[src/rtl/icp_top_top_if.sv]
// Sample-source / result-stream bundle for the ICP 8x8 matrix-by-vector block.
// valid/ready: there is no ready; a sample is taken on every rising edge where valid_input=1 in LOAD.
interface icp_top_top_if;
    logic       start_in;
    logic       valid_input;
    logic [6:0] X_load;
    logic       finish;
    logic       P_out;

    modport master (
        output start_in,
        output valid_input,
        output X_load,
        input  finish,
        input  P_out
    );

    modport slave (
        input  start_in,
        input  valid_input,
        input  X_load,
        output finish,
        output P_out
    );
endinterface

[src/rtl/icp_top_top.sv]
// ICP top: accumulates P[r] = sum_c X[r][c]*K[c] over 64 streamed samples, then serialises P[0..7].
// Optional macro ICP_LSB_FIRST_EN: each result word is sent LSB first instead of MSB first.
module icp_top_top #(
    parameter logic [3:0] K0    = 4'd1,
    parameter logic [3:0] K1    = 4'd2,
    parameter logic [3:0] K2    = 4'd3,
    parameter logic [3:0] K3    = 4'd4,
    parameter logic [3:0] K4    = 4'd5,
    parameter logic [3:0] K5    = 4'd6,
    parameter logic [3:0] K6    = 4'd7,
    parameter logic [3:0] K7    = 4'd8,
    parameter int         RES_W = 16
) (
    input  logic              clk,
    input  logic              rst,
    icp_top_top_if.slave      bus,
    output logic [1:0]        state_o
);

    localparam int BW = (RES_W > 1) ? $clog2(RES_W) : 1;

    typedef enum logic [1:0] {
        IDLE  = 2'd0,
        LOAD  = 2'd1,
        SHIFT = 2'd2,
        DONE  = 2'd3
    } state_t;

    state_t           state_q, state_d;
    logic [5:0]       n_q, n_d;
    logic [2:0]       word_q, word_d;
    logic [BW-1:0]    bit_q, bit_d;
    logic [RES_W-1:0] acc_q [8];
    logic [RES_W-1:0] acc_d [8];
    logic             p_out_q, p_out_d;
    logic             finish_q, finish_d;
    logic [10:0]      prod;

    function automatic logic [3:0] coef(input logic [2:0] c);
        case (c)
            3'd0:    coef = K0;
            3'd1:    coef = K1;
            3'd2:    coef = K2;
            3'd3:    coef = K3;
            3'd4:    coef = K4;
            3'd5:    coef = K5;
            3'd6:    coef = K6;
            default: coef = K7;
        endcase
    endfunction

    // b is the position within the word in transmission order.
    function automatic logic pick(input logic [RES_W-1:0] w, input logic [BW-1:0] b);
`ifdef ICP_LSB_FIRST_EN
        pick = w[b];
`else
        logic [BW-1:0] idx;
        idx  = BW'(RES_W - 1) - b;
        pick = w[idx];
`endif
    endfunction

    assign prod = 11'(bus.X_load) * 11'(coef(n_q[2:0]));

    always_comb begin
        state_d  = state_q;
        n_d      = n_q;
        word_d   = word_q;
        bit_d    = bit_q;
        acc_d    = acc_q;
        p_out_d  = 1'b0;
        finish_d = 1'b0;

        case (state_q)
            IDLE: begin
                if (bus.start_in) begin
                    state_d = LOAD;
                    n_d     = '0;
                    for (int i = 0; i < 8; i++) acc_d[i] = '0;
                end
            end
            LOAD: begin
                if (bus.valid_input) begin
                    acc_d[n_q[5:3]] = acc_q[n_q[5:3]] + RES_W'(prod);
                    n_d             = n_q + 6'd1;
                    if (n_q == 6'd63) begin
                        // First result bit must be on P_out right after the last sample edge.
                        state_d = SHIFT;
                        word_d  = '0;
                        bit_d   = '0;
                        p_out_d = pick(acc_d[0], '0);
                    end
                end
            end
            SHIFT: begin
                if (bit_q == BW'(RES_W - 1)) begin
                    if (word_q == 3'd7) begin
                        state_d  = DONE;
                        finish_d = 1'b1;
                    end else begin
                        word_d  = word_q + 3'd1;
                        bit_d   = '0;
                        p_out_d = pick(acc_q[word_q + 3'd1], '0);
                    end
                end else begin
                    bit_d   = bit_q + BW'(1);
                    p_out_d = pick(acc_q[word_q], bit_q + BW'(1));
                end
            end
            DONE: begin
                state_d = IDLE;
            end
            default: begin
                state_d = IDLE;
            end
        endcase
    end

    always_ff @(posedge clk) begin
        if (!rst) begin
            state_q  <= IDLE;
            n_q      <= '0;
            word_q   <= '0;
            bit_q    <= '0;
            p_out_q  <= 1'b0;
            finish_q <= 1'b0;
            for (int i = 0; i < 8; i++) acc_q[i] <= '0;
        end else begin
            state_q  <= state_d;
            n_q      <= n_d;
            word_q   <= word_d;
            bit_q    <= bit_d;
            p_out_q  <= p_out_d;
            finish_q <= finish_d;
            acc_q    <= acc_d;
        end
    end

    assign bus.P_out  = p_out_q;
    assign bus.finish = finish_q;
    assign state_o    = state_q;

endmodule

[src/flat_wrapper.sv]
// flat-port wrapper written by rule: the top's interface ports become plain ports
module icp_top_top_flat 
#(
    parameter logic [3:0] K0    = 4'd1,
    parameter logic [3:0] K1    = 4'd2,
    parameter logic [3:0] K2    = 4'd3,
    parameter logic [3:0] K3    = 4'd4,
    parameter logic [3:0] K4    = 4'd5,
    parameter logic [3:0] K5    = 4'd6,
    parameter logic [3:0] K6    = 4'd7,
    parameter logic [3:0] K7    = 4'd8,
    parameter int         RES_W = 16
)
  (clk, rst, state_o, bus_start_in, bus_valid_input, bus_X_load, bus_finish, bus_P_out);
  icp_top_top_if bus_i ();
  input  logic clk;
  input  logic rst;
  output logic [1:0] state_o;
  input wire logic [$bits(bus_i.start_in)-1:0] bus_start_in;
  input wire logic [$bits(bus_i.valid_input)-1:0] bus_valid_input;
  input wire logic [$bits(bus_i.X_load)-1:0] bus_X_load;
  output wire logic [$bits(bus_i.finish)-1:0] bus_finish;
  output wire logic [$bits(bus_i.P_out)-1:0] bus_P_out;
  assign bus_i.start_in = bus_start_in;
  assign bus_i.valid_input = bus_valid_input;
  assign bus_i.X_load = bus_X_load;
  assign bus_finish = bus_i.finish;
  assign bus_P_out = bus_i.P_out;
  icp_top_top #(.K0(K0), .K1(K1), .K2(K2), .K3(K3), .K4(K4), .K5(K5), .K6(K6), .K7(K7), .RES_W(RES_W)) u_core (.clk(clk), .rst(rst), .bus(bus_i), .state_o(state_o));
endmodule
[config.mk]
export PLATFORM = ihp-sg13g2
export DESIGN_NAME = icp_top_top_flat
export DESIGN_NICKNAME = d
export VERILOG_FILES = /design/src/rtl/icp_top_top_if.sv /design/src/rtl/icp_top_top.sv /design/src/flat_wrapper.sv
export SDC_FILE = /design/constraint.sdc
export NUM_CORES = 1
export LEC_CHECK = 0
export BUFFER_PORTS_ARGS = -buffer_cell sg13g2_buf_4
export CAP_MARGIN = 20
export CELL_PAD_IN_SITES_DETAIL_PLACEMENT = 1
export CELL_PAD_IN_SITES_GLOBAL_PLACEMENT = 1
export CORE_MARGIN = 20
export CORE_UTILIZATION = 45
export CTS_BUF_LIST = sg13g2_buf_16
export CTS_CLUSTER_DIAMETER = 40
export DETAILED_ROUTE_END_ITERATION = 12
export PLACE_DENSITY = 0.76
export RECOVER_POWER = 25
export SETUP_SLACK_MARGIN = 0.2
export SLEW_MARGIN = 20
export SYNTH_ARGS = -nofsm -noshare
export SYNTH_HDL_FRONTEND = slang
export SYNTH_SLANG_ARGS = --single-unit
[constraint.sdc]
create_clock -name clk -period 4.9 [get_ports clk]
set_input_delay 0.98 -clock clk [delete_from_list [all_inputs] [get_ports clk]]
set_output_delay 0.98 -clock clk [all_outputs]
set_load 0.02 [all_outputs]
==> run_summary.xml, run 1 <==
<?xml version="1.0" encoding="UTF-8"?>
<metrics>
  <group name="pwr">
    <metric name="pwr_density_cell" unit="nW/um^2">167.7</metric>
    <metric name="p_leak" unit="nW">1215</metric>
    <metric name="peakVddDrop" unit="uV">2952</metric>
  </group>
  <group name="status">
    <metric name="outcome" unit="">finished, violations left</metric>
    <metric name="failed_checks" unit="">fanout limit</metric>
  </group>
  <group name="worst_setup_path">
    <metric name="endpoint" unit="">u_core.acc_q[104]</metric>
    <metric name="cp_data_arrival_time" unit="ns">3.90</metric>
    <metric name="cp_cell_sequence" unit="">buf_4, buf_1, buf_1, nand3_1, nor2b_1, nor3_1, xnor2_1, xnor2_1, nor2_1, a221oi_1, o21ai_1, a221oi_1, or2_1, xnor2_1, o21ai_1</metric>
    <metric name="worstReg2RegStart" unit="">u_core.n_q[3]</metric>
    <metric name="worst_path_largest_cell_delay" unit="ns">0.42</metric>
    <metric name="critPathMaxFanout" unit="">8</metric>
    <metric name="critical_path_depth" unit="">15</metric>
    <metric name="critPathBufInv" unit="">3</metric>
    <metric name="cp-startpoint" unit="">bus_X_load[1]</metric>
    <metric name="critical-path-top-delay-family" unit="">XOR/XNOR gates</metric>
    <metric name="regToRegSetupSlack" unit="ns">1.17</metric>
    <metric name="timing.critical_path.slowest_stage_cell" unit="">sg13g2_a221oi_1</metric>
    <metric name="cp.required" unit="ns">5.05</metric>
    <metric name="kind_of_start_point_of_the_critical_path" unit="">input port</metric>
    <metric name="critPathCaptureType" unit="">flip-flop</metric>
    <metric name="timing.rr.end" unit="">u_core.acc_q[104]</metric>
    <metric name="crit_path_frequent_cell" unit="">sg13g2_xnor2_1</metric>
    <metric name="criticalPathCategory" unit="">in -&gt; reg</metric>
    <metric name="depth_of_the_most_critical_reg_to_reg_path" unit="">15</metric>
  </group>
  <group name="global_routing">
    <metric name="maximum_number_of_pins_on_one_net_before_global_route_repair" unit="">17</metric>
    <metric name="grt_overflow_total" unit="">0</metric>
    <metric name="first_global_vias" unit="">10820</metric>
    <metric name="grt_first_pass_wirelength" unit="microns">79650</metric>
    <metric name="grtUsageTotal" unit="">0.1112</metric>
    <metric name="initial_antenna_violation_count" unit="">0</metric>
  </group>
  <group name="synthesis">
    <metric name="largest_area_contributor_in_the_netlist" unit="">sg13g2_dfrbpq_1</metric>
    <metric name="yosysUniqueCellTypes" unit="">37</metric>
    <metric name="synth_commonest_cells" unit="">145 x sg13g2_dfrbpq_1, 133 x sg13g2_nor2_1, 129 x sg13g2_o21ai_1</metric>
    <metric name="ys.warnings.count" unit="">1</metric>
    <metric name="post_synth_inst_count" unit="">1306</metric>
    <metric name="post-synth-top-count-cell" unit="">sg13g2_dfrbpq_1</metric>
    <metric name="synth_flop_cell" unit="">sg13g2_dfrbpq_1</metric>
    <metric name="synthTopCellsByArea" unit="">sg13g2_dfrbpq_1 36%, sg13g2_mux4_1 8.1%, sg13g2_o21ai_1 5.9%, sg13g2_nor2_1 4.9%, sg13g2_a22oi_1 4.8%</metric>
    <metric name="synthesis.area" unit="sq um">19770</metric>
    <metric name="post-synth-top-area-fraction" unit="">0.3594</metric>
    <metric name="register_bit_total_from_synthesis" unit="">145</metric>
    <metric name="syn-mean-instance-area" unit="sq um">15.13</metric>
    <metric name="yosysSeqAreaShare" unit="">0.3594</metric>
  </group>
  <group name="drt">
    <metric name="wire_per_inst" unit="microns">34.02</metric>
    <metric name="firstDrtPassIters" unit="">5</metric>
    <metric name="avgViaCountPerCell" unit="">7.037</metric>
    <metric name="detailroute.via_count" unit="">10730</metric>
    <metric name="drtAntennaViolNets" unit="">0</metric>
    <metric name="route.detailed.drc" unit="">0</metric>
    <metric name="detail_route.iter0.violations" unit="">649</metric>
    <metric name="postRouteWirelength" unit="microns">51880</metric>
  </group>
  <group name="clock_tree">
    <metric name="clk_root_buffer_cell" unit="">sg13g2_buf_16</metric>
    <metric name="cts.reportedPaths.clkPinSlew" unit="ns">0.02</metric>
    <metric name="cts_tree" unit="">done</metric>
    <metric name="clock_sink_count" unit="">145</metric>
    <metric name="clock_latency" unit="ns">0.29</metric>
    <metric name="clk_path_buf_depth" unit="">3</metric>
    <metric name="post-cts-setup-buffer-count" unit="">0</metric>
    <metric name="tritoncts.num_buffers" unit="">49</metric>
    <metric name="cts-hold-fix-buffers" unit="">0</metric>
    <metric name="cts_max_level" unit="">5</metric>
    <metric name="cts-resized-gates" unit="">0</metric>
  </group>
  <group name="sta">
    <metric name="final_hold_viol_count" unit="">0</metric>
    <metric name="clock.fmax" unit="MHz">266.5</metric>
    <metric name="rsz0062_at_grt" unit="">false</metric>
    <metric name="finalCriticalPeriod" unit="ns">3.753</metric>
    <metric name="max_slew_margin" unit="">0.7175</metric>
    <metric name="finClkSkew" unit="ns">0.007517</metric>
    <metric name="fin_crit_sh" unit="">0.7659</metric>
    <metric name="timing_worst_slew_pin_value" unit="ns">0.7084</metric>
    <metric name="max_fanout_violation_count" unit="">1</metric>
    <metric name="setup_violations" unit="">0</metric>
    <metric name="finalMaxSlewViolations" unit="">0</metric>
    <metric name="finalSetupTns" unit="ns">0</metric>
  </group>
  <group name="cells_and_area">
    <metric name="post-route-util" unit="">0.5363</metric>
    <metric name="postLayoutCellArea" unit="sq um">22910</metric>
    <metric name="nets" unit="">1523</metric>
    <metric name="num_antenna_cells" unit="">0</metric>
    <metric name="fill_cells" unit="">2885</metric>
    <metric name="drive_gt1_frac" unit="">0.04262</metric>
    <metric name="area_growth_syn_to_layout" unit="%">15.90</metric>
  </group>
  <group name="die">
    <metric name="total_core_area" unit="sq um">42720</metric>
    <metric name="start_util" unit="">0.4627</metric>
    <metric name="die_width" unit="microns">249.6</metric>
    <metric name="top_level_ports" unit="">15</metric>
    <metric name="core.rowCount" unit="">54</metric>
    <metric name="floorplan.die_area" unit="sq um">62290</metric>
    <metric name="floorplan.tapcells" unit="">0</metric>
    <metric name="floorplan.die.height" unit="microns">249.6</metric>
  </group>
  <group name="flow_run">
    <metric name="max_cap_viol" unit="">0</metric>
  </group>
  <group name="place">
    <metric name="detailed_place_hpwl" unit="microns">38530</metric>
    <metric name="place.gp.congestion" unit="">0.4555</metric>
    <metric name="port-buffer-count" unit="">14</metric>
    <metric name="postPlaceCellArea" unit="sq um">20650</metric>
  </group>
  <group name="hold_path">
    <metric name="min-delay-path-class" unit="">reg -&gt; reg</metric>
  </group>
</metrics>
-- stage by stage --
step,total power [W],hold slack (ns),instances,setup WS (ns)
3_3_place_gp,0.001852,0.2814,1461,1.069
6_report,0.003842,0.2951,1525,1.147
2_1_floorplan,0.001794,0.2708,1450,1.787
3_5_place_dp,0.001854,0.2886,1461,0.9399
4_1_cts,0.003836,0.2947,1525,1.210
5_1_grt,0.003925,0.3142,1525,0.9296
-- routing by layer --
| layer | share of wire | wire length (microns) | GRT usage | vias to the layer above |
|---|---|---|---|---|
| Metal1 | - | - | - | 5172 |
| Metal2 | 0.51 | 26250 | 0.2790 | 5151 |
| Metal3 | 0.44 | 22580 | 0.1718 | 407 |
| Metal4 | 0.058 | 3033 | 0.006122 | 2 |
| Metal5 | 0.00021 | 11 | 0 | - |
-- tightest hold or removal path: cells and delay by family, from the launching register on --
kind | cells | cell delay (ns)
AO/OA/AOI/OAI | 1 | 0.04
flip-flops | 1 | 0.18
AND/OR/NAND/NOR | 1 | 0.04
-- state kept, by name (all words and copies together), names as in the netlist --
name               flops
u_core.acc_q         128
u_core.bit_q           4
u_core.bus.P_out       1
u_core.bus.finish      1
u_core.n_q             6
u_core.state_o         2
u_core.word_q          3
-- report_power, final --
group          internal [W]  switching [W]
combinational     0.0000646       0.000169
clock               0.00146       0.000536
sequential          0.00161     0.00000272
-- placed cells by master (no fill, tap or decap), types with 37 or more instances in the layout --
| cell type | count |
|---|---|
| sg13g2_a21oi_1 | 46 |
| sg13g2_nor2_1 | 133 |
| sg13g2_buf_16 | 49 |
| sg13g2_nor3_1 | 44 |
| sg13g2_mux4_1 | 42 |
| sg13g2_and2_1 | 45 |
| sg13g2_nand2_1 | 125 |
| sg13g2_dfrbpq_1 | 145 |
| sg13g2_o21ai_1 | 129 |
| sg13g2_inv_1 | 37 |
| sg13g2_buf_1 | 136 |
| sg13g2_a22oi_1 | 88 |
| sg13g2_mux2_1 | 43 |
| sg13g2_nand4_1 | 46 |
| sg13g2_nand3_1 | 49 |
| sg13g2_tiehi | 145 |
-- area by class of cell --
cell class	count	area (sq um)	share of cell area
clock buffers	49	2223	0.09702
clock inverters	15	81.65	0.003564
inverters	22	119.8	0.005227
multi-input cells	1005	11230	0.4900
flip-flops and latches	145	7103	0.3101
tie cells	145	1052	0.04594
repair buffers	144	1103	0.04815
-- how the worst min path moves through the flow --
stage,slack [ns],start,endpoint,depth (start not counted)
final,0.30,u_core.acc_q[43],u_core.acc_q[43],2
after global routing,0.31,u_core.acc_q[30],u_core.acc_q[30],2
after CTS,0.29,u_core.acc_q[43],u_core.acc_q[43],2
after detailed placement,0.29,u_core.acc_q[43],u_core.acc_q[43],2
after global placement,0.28,u_core.acc_q[43],u_core.acc_q[43],2
after floorplan,0.27,u_core.acc_q[63],u_core.acc_q[63],2
-- cell families (layout without fill, tap and decap cells) --
| kind of cell | Yosys count | in the layout | share of synthesized area |
|---|---|---|---|
| simple gates | 559 | 559 | 0.2495 |
| compound gates | 325 | 325 | 0.1714 |
| buf+inv | 155 | 230 | 0.07235 |
| flops | 145 | 145 | 0.3594 |
| mux | 85 | 85 | 0.1205 |
| xor+xnor | 36 | 36 | 0.02644 |
| other cells | 1 | 145 | 0.0003672 |
Power figures use the tool's default switching activity.
==> inputs of run 2 (changes only) <==
==> constraint.sdc (replaced) <==
create_clock -name clk -period 3.6 [get_ports clk]
set_input_delay 0.72 -clock clk [delete_from_list [all_inputs] [get_ports clk]]
set_output_delay 0.72 -clock clk [all_outputs]
set_load 0.02 [all_outputs]
==> run 2 against run 1 <==
Die area unchanged. Largest power group unchanged. Via count rose by 1.7%. Critical path type is now reg -> reg. Register-to-register slack worse by 0.81 ns. The flow still finishes with violations (fanout limit). Sequential power grew 36%. Wire length rose by 4.9%. Clock skew up 0.0045 ns. Largest cell class unchanged.
==> run_summary.xml, run 2 (synthesized netlist as in run 1, its figures left out) <==
<?xml version="1.0" encoding="UTF-8"?>
<metrics>
  <group name="worst_setup_path">
    <metric name="crit_path_frequent_cell" unit="">sg13g2_buf_1</metric>
    <metric name="cp_cell_sequence" unit="">buf_1, buf_1, mux2_1, a22oi_1, o21ai_1, a21o_1, a221oi_1, or3_1, nand4_1, or2_1, and4_1, buf_1, nor3_2, xor2_1, o21ai_1</metric>
    <metric name="critical-path-top-delay-family" unit="">compound AO/OA/AOI/OAI gates</metric>
    <metric name="worst_path_largest_cell_delay" unit="ns">0.35</metric>
    <metric name="timing.critical_path.slowest_stage_cell" unit="">sg13g2_xor2_1</metric>
    <metric name="critPathCaptureType" unit="">flip-flop</metric>
    <metric name="timing.rr.end" unit="">u_core.acc_q[109]</metric>
    <metric name="worstReg2RegStart" unit="">u_core.n_q[3]</metric>
    <metric name="regToRegSetupSlack" unit="ns">0.36</metric>
    <metric name="kind_of_start_point_of_the_critical_path" unit="">flip-flop</metric>
    <metric name="cp.required" unit="ns">3.76</metric>
    <metric name="cp-startpoint" unit="">u_core.n_q[3]</metric>
    <metric name="critPathBufInv" unit="">3</metric>
    <metric name="criticalPathCategory" unit="">reg -&gt; reg</metric>
    <metric name="cp_data_arrival_time" unit="ns">3.40</metric>
    <metric name="critPathMaxFanout" unit="">8</metric>
    <metric name="depth_of_the_most_critical_reg_to_reg_path" unit="">15</metric>
  </group>
  <group name="cells_and_area">
    <metric name="fill_cells" unit="">2910</metric>
    <metric name="final_common_cell" unit="">sg13g2_buf_1</metric>
    <metric name="seqCellArea" unit="sq um">7103</metric>
    <metric name="area_growth_syn_to_layout" unit="%">16.92</metric>
    <metric name="drive_gt1_frac" unit="">0.04977</metric>
    <metric name="nets" unit="">1545</metric>
    <metric name="multi_input_area" unit="sq um">11230</metric>
    <metric name="num_antenna_cells" unit="">0</metric>
    <metric name="post-route-util" unit="">0.5410</metric>
    <metric name="largest_register_ff_count" unit="">128</metric>
    <metric name="max_flop_register" unit="">u_core.acc_q</metric>
    <metric name="commonest_cells_after_routing_fill_and_taps_aside" unit="">146 x sg13g2_buf_1, 145 x sg13g2_dfrbpq_1, 145 x sg13g2_tiehi, 133 x sg13g2_nor2_1, 129 x sg13g2_o21ai_1</metric>
    <metric name="top_regs" unit="">u_core.acc_q: 128 flops, u_core.n_q: 6 flops, u_core.bit_q: 4 flops</metric>
  </group>
  <group name="clock_tree">
    <metric name="cts_max_level" unit="">5</metric>
    <metric name="cts.reportedPaths.clkPinSlew" unit="ns">0.02</metric>
    <metric name="clock_latency" unit="ns">0.30</metric>
    <metric name="clk_path_buf_depth" unit="">3</metric>
    <metric name="clk_root_buffer_cell" unit="">sg13g2_buf_16</metric>
    <metric name="cts_tree" unit="">done</metric>
    <metric name="tritoncts.num_buffers" unit="">49</metric>
    <metric name="clock_sink_count" unit="">145</metric>
  </group>
  <group name="die">
    <metric name="floorplan.tapcells" unit="">0</metric>
    <metric name="floorplan.die_area" unit="sq um">62290</metric>
    <metric name="total_core_area" unit="sq um">42720</metric>
    <metric name="top_level_ports" unit="">15</metric>
    <metric name="floorplan.die.height" unit="microns">249.6</metric>
    <metric name="core.rowCount" unit="">54</metric>
    <metric name="die_width" unit="microns">249.6</metric>
    <metric name="start_util" unit="">0.4627</metric>
  </group>
  <group name="drt">
    <metric name="avgViaCountPerCell" unit="">7.055</metric>
    <metric name="drtAntennaViolNets" unit="">0</metric>
    <metric name="postRouteWirelength" unit="microns">54440</metric>
    <metric name="firstDrtPassIters" unit="">5</metric>
    <metric name="detail_route.iter0.violations" unit="">823</metric>
    <metric name="detailroute.via_count" unit="">10910</metric>
    <metric name="route.detailed.drc" unit="">0</metric>
    <metric name="wire_per_inst" unit="microns">35.19</metric>
  </group>
  <group name="pwr">
    <metric name="p_leak" unit="nW">1199</metric>
    <metric name="peakVddDrop" unit="uV">6703</metric>
    <metric name="internal-power" unit="W">0.004269</metric>
    <metric name="p_clk_frac" unit="">0.517</metric>
    <metric name="power.switching" unit="W">0.0009712</metric>
    <metric name="swShare" unit="">0.1853</metric>
    <metric name="pwr_density_cell" unit="nW/um^2">226.8</metric>
    <metric name="sequentialPowerShare" unit="">0.420</metric>
    <metric name="power.total" unit="W">0.005241</metric>
    <metric name="power_frac_comb" unit="">0.063</metric>
  </group>
  <group name="sta">
    <metric name="finClkSkew" unit="ns">0.01198</metric>
    <metric name="clock.fmax" unit="MHz">308.5</metric>
    <metric name="final.hold.worst_slack" unit="ns">0.3003</metric>
    <metric name="finalMaxSlewViolations" unit="">0</metric>
    <metric name="finalSetupTns" unit="ns">0</metric>
    <metric name="setup_violations" unit="">0</metric>
    <metric name="finalCriticalPeriod" unit="ns">3.241</metric>
    <metric name="max_slew_margin" unit="">0.7116</metric>
    <metric name="fin_crit_sh" unit="">0.9003</metric>
    <metric name="timing_worst_slew_pin_value" unit="ns">0.7232</metric>
    <metric name="rsz0062_at_grt" unit="">false</metric>
    <metric name="final_hold_viol_count" unit="">0</metric>
    <metric name="max_fanout_violation_count" unit="">1</metric>
  </group>
  <group name="hold_path">
    <metric name="worst_hold_startpoint" unit="">u_core.acc_q[125]</metric>
    <metric name="whs_path_depth" unit="">2</metric>
    <metric name="min-delay-path-class" unit="">reg -&gt; reg</metric>
    <metric name="worst_hold_path.endpoint" unit="">u_core.acc_q[125]</metric>
  </group>
  <group name="place">
    <metric name="port-buffer-count" unit="">14</metric>
    <metric name="detailed_place_hpwl" unit="microns">39490</metric>
    <metric name="place.gp.congestion" unit="">0.4643</metric>
  </group>
  <group name="global_routing">
    <metric name="maximum_number_of_pins_on_one_net_before_global_route_repair" unit="">17</metric>
    <metric name="grt_first_pass_wirelength" unit="microns">82300</metric>
    <metric name="initial_antenna_violation_count" unit="">0</metric>
    <metric name="grt_overflow_total" unit="">0</metric>
    <metric name="grtUsageTotal" unit="">0.1159</metric>
    <metric name="first_global_vias" unit="">11020</metric>
  </group>
  <group name="status">
    <metric name="outcome" unit="">finished, violations left</metric>
    <metric name="failed_checks" unit="">fanout limit</metric>
  </group>
  <group name="flow_run">
    <metric name="max_cap_viol" unit="">0</metric>
  </group>
</metrics>
[run 2: cell count changes in the layout (fill, tap and decap cells not counted), sizes merged]
cell  previous run  this run
buf            193       215
[run 2: what timing repair did]
item	4_1_cts	5_1_grt
hold buffers	0	0
setup endpoints to repair	0	44
setup buffers	0	7
gates resized for setup	0	3
[run 2: through the flow]
step           setup WS [ns]  cells  area [sq um]
2_1_floorplan         0.7468   1450         20810
3_3_place_gp          0.2487   1476         20770
3_5_place_dp          0.1346   1476         20770
4_1_cts               0.3248   1540         23080
5_1_grt               0.1240   1547         23110
6_report              0.3588   1547         23110
[run 2: worst max path at each step]
stage / endpoint / slack [ns] / cells after the start
2_1_floorplan: u_core.acc_q[121] / 0.75 / 16
3_3_place_gp: u_core.acc_q[58] / 0.25 / 16
3_5_place_dp: u_core.acc_q[26] / 0.13 / 16
4_1_cts: u_core.acc_q[94] / 0.32 / 15
5_1_grt: u_core.acc_q[74] / 0.12 / 17
6_report: u_core.acc_q[109] / 0.36 / 15
[run 2: power by group through the flow]
| stage | sequential, W | combinational (W) | clock, W |
|---|---|---|---|
| 3_5_place_dp | 0.00221 | 0.000315 | 0 |
| 6_report | 0.00220 | 0.000331 | 0.00271 |
| 4_1_cts | 0.00220 | 0.000320 | 0.00271 |
| 5_1_grt | 0.00220 | 0.000361 | 0.00280 |
| 3_3_place_gp | 0.00221 | 0.000309 | 0 |
| 2_1_floorplan | 0.00221 | 0.000229 | 0 |
[run 2: routing by layer]
| layer | global-route usage | routed length [microns] | vias to the layer above | share of wire |
|---|---|---|---|---|
| Metal1 | - | - | 5222 | - |
| Metal2 | 0.2963 | 27930 | 5236 | 0.51 |
| Metal3 | 0.1716 | 22870 | 456 | 0.42 |
| Metal4 | 0.01042 | 3636 | 0 | 0.067 |
| Metal5 | 0 | 0 | - | 0 |
[run 2: worst min-delay path: cells and delay by family, from the launching register on]
family / cells / cell delay, ns
and+or+nand+nor: 1 / 0.04
DFF: 1 / 0.18
AOI/OAI and AO/OA: 1 / 0.04
[run 2: final cells by class]
cell class / count / area share
Multi-Input combinational cell: 1005 / 0.4857
Sequential cell: 145 / 0.3074
Clock buffer: 49 / 0.09618
Timing Repair Buffer: 166 / 0.05645
Tie cell: 145 / 0.04554
Inverter: 22 / 0.005182
Clock inverter: 15 / 0.003533
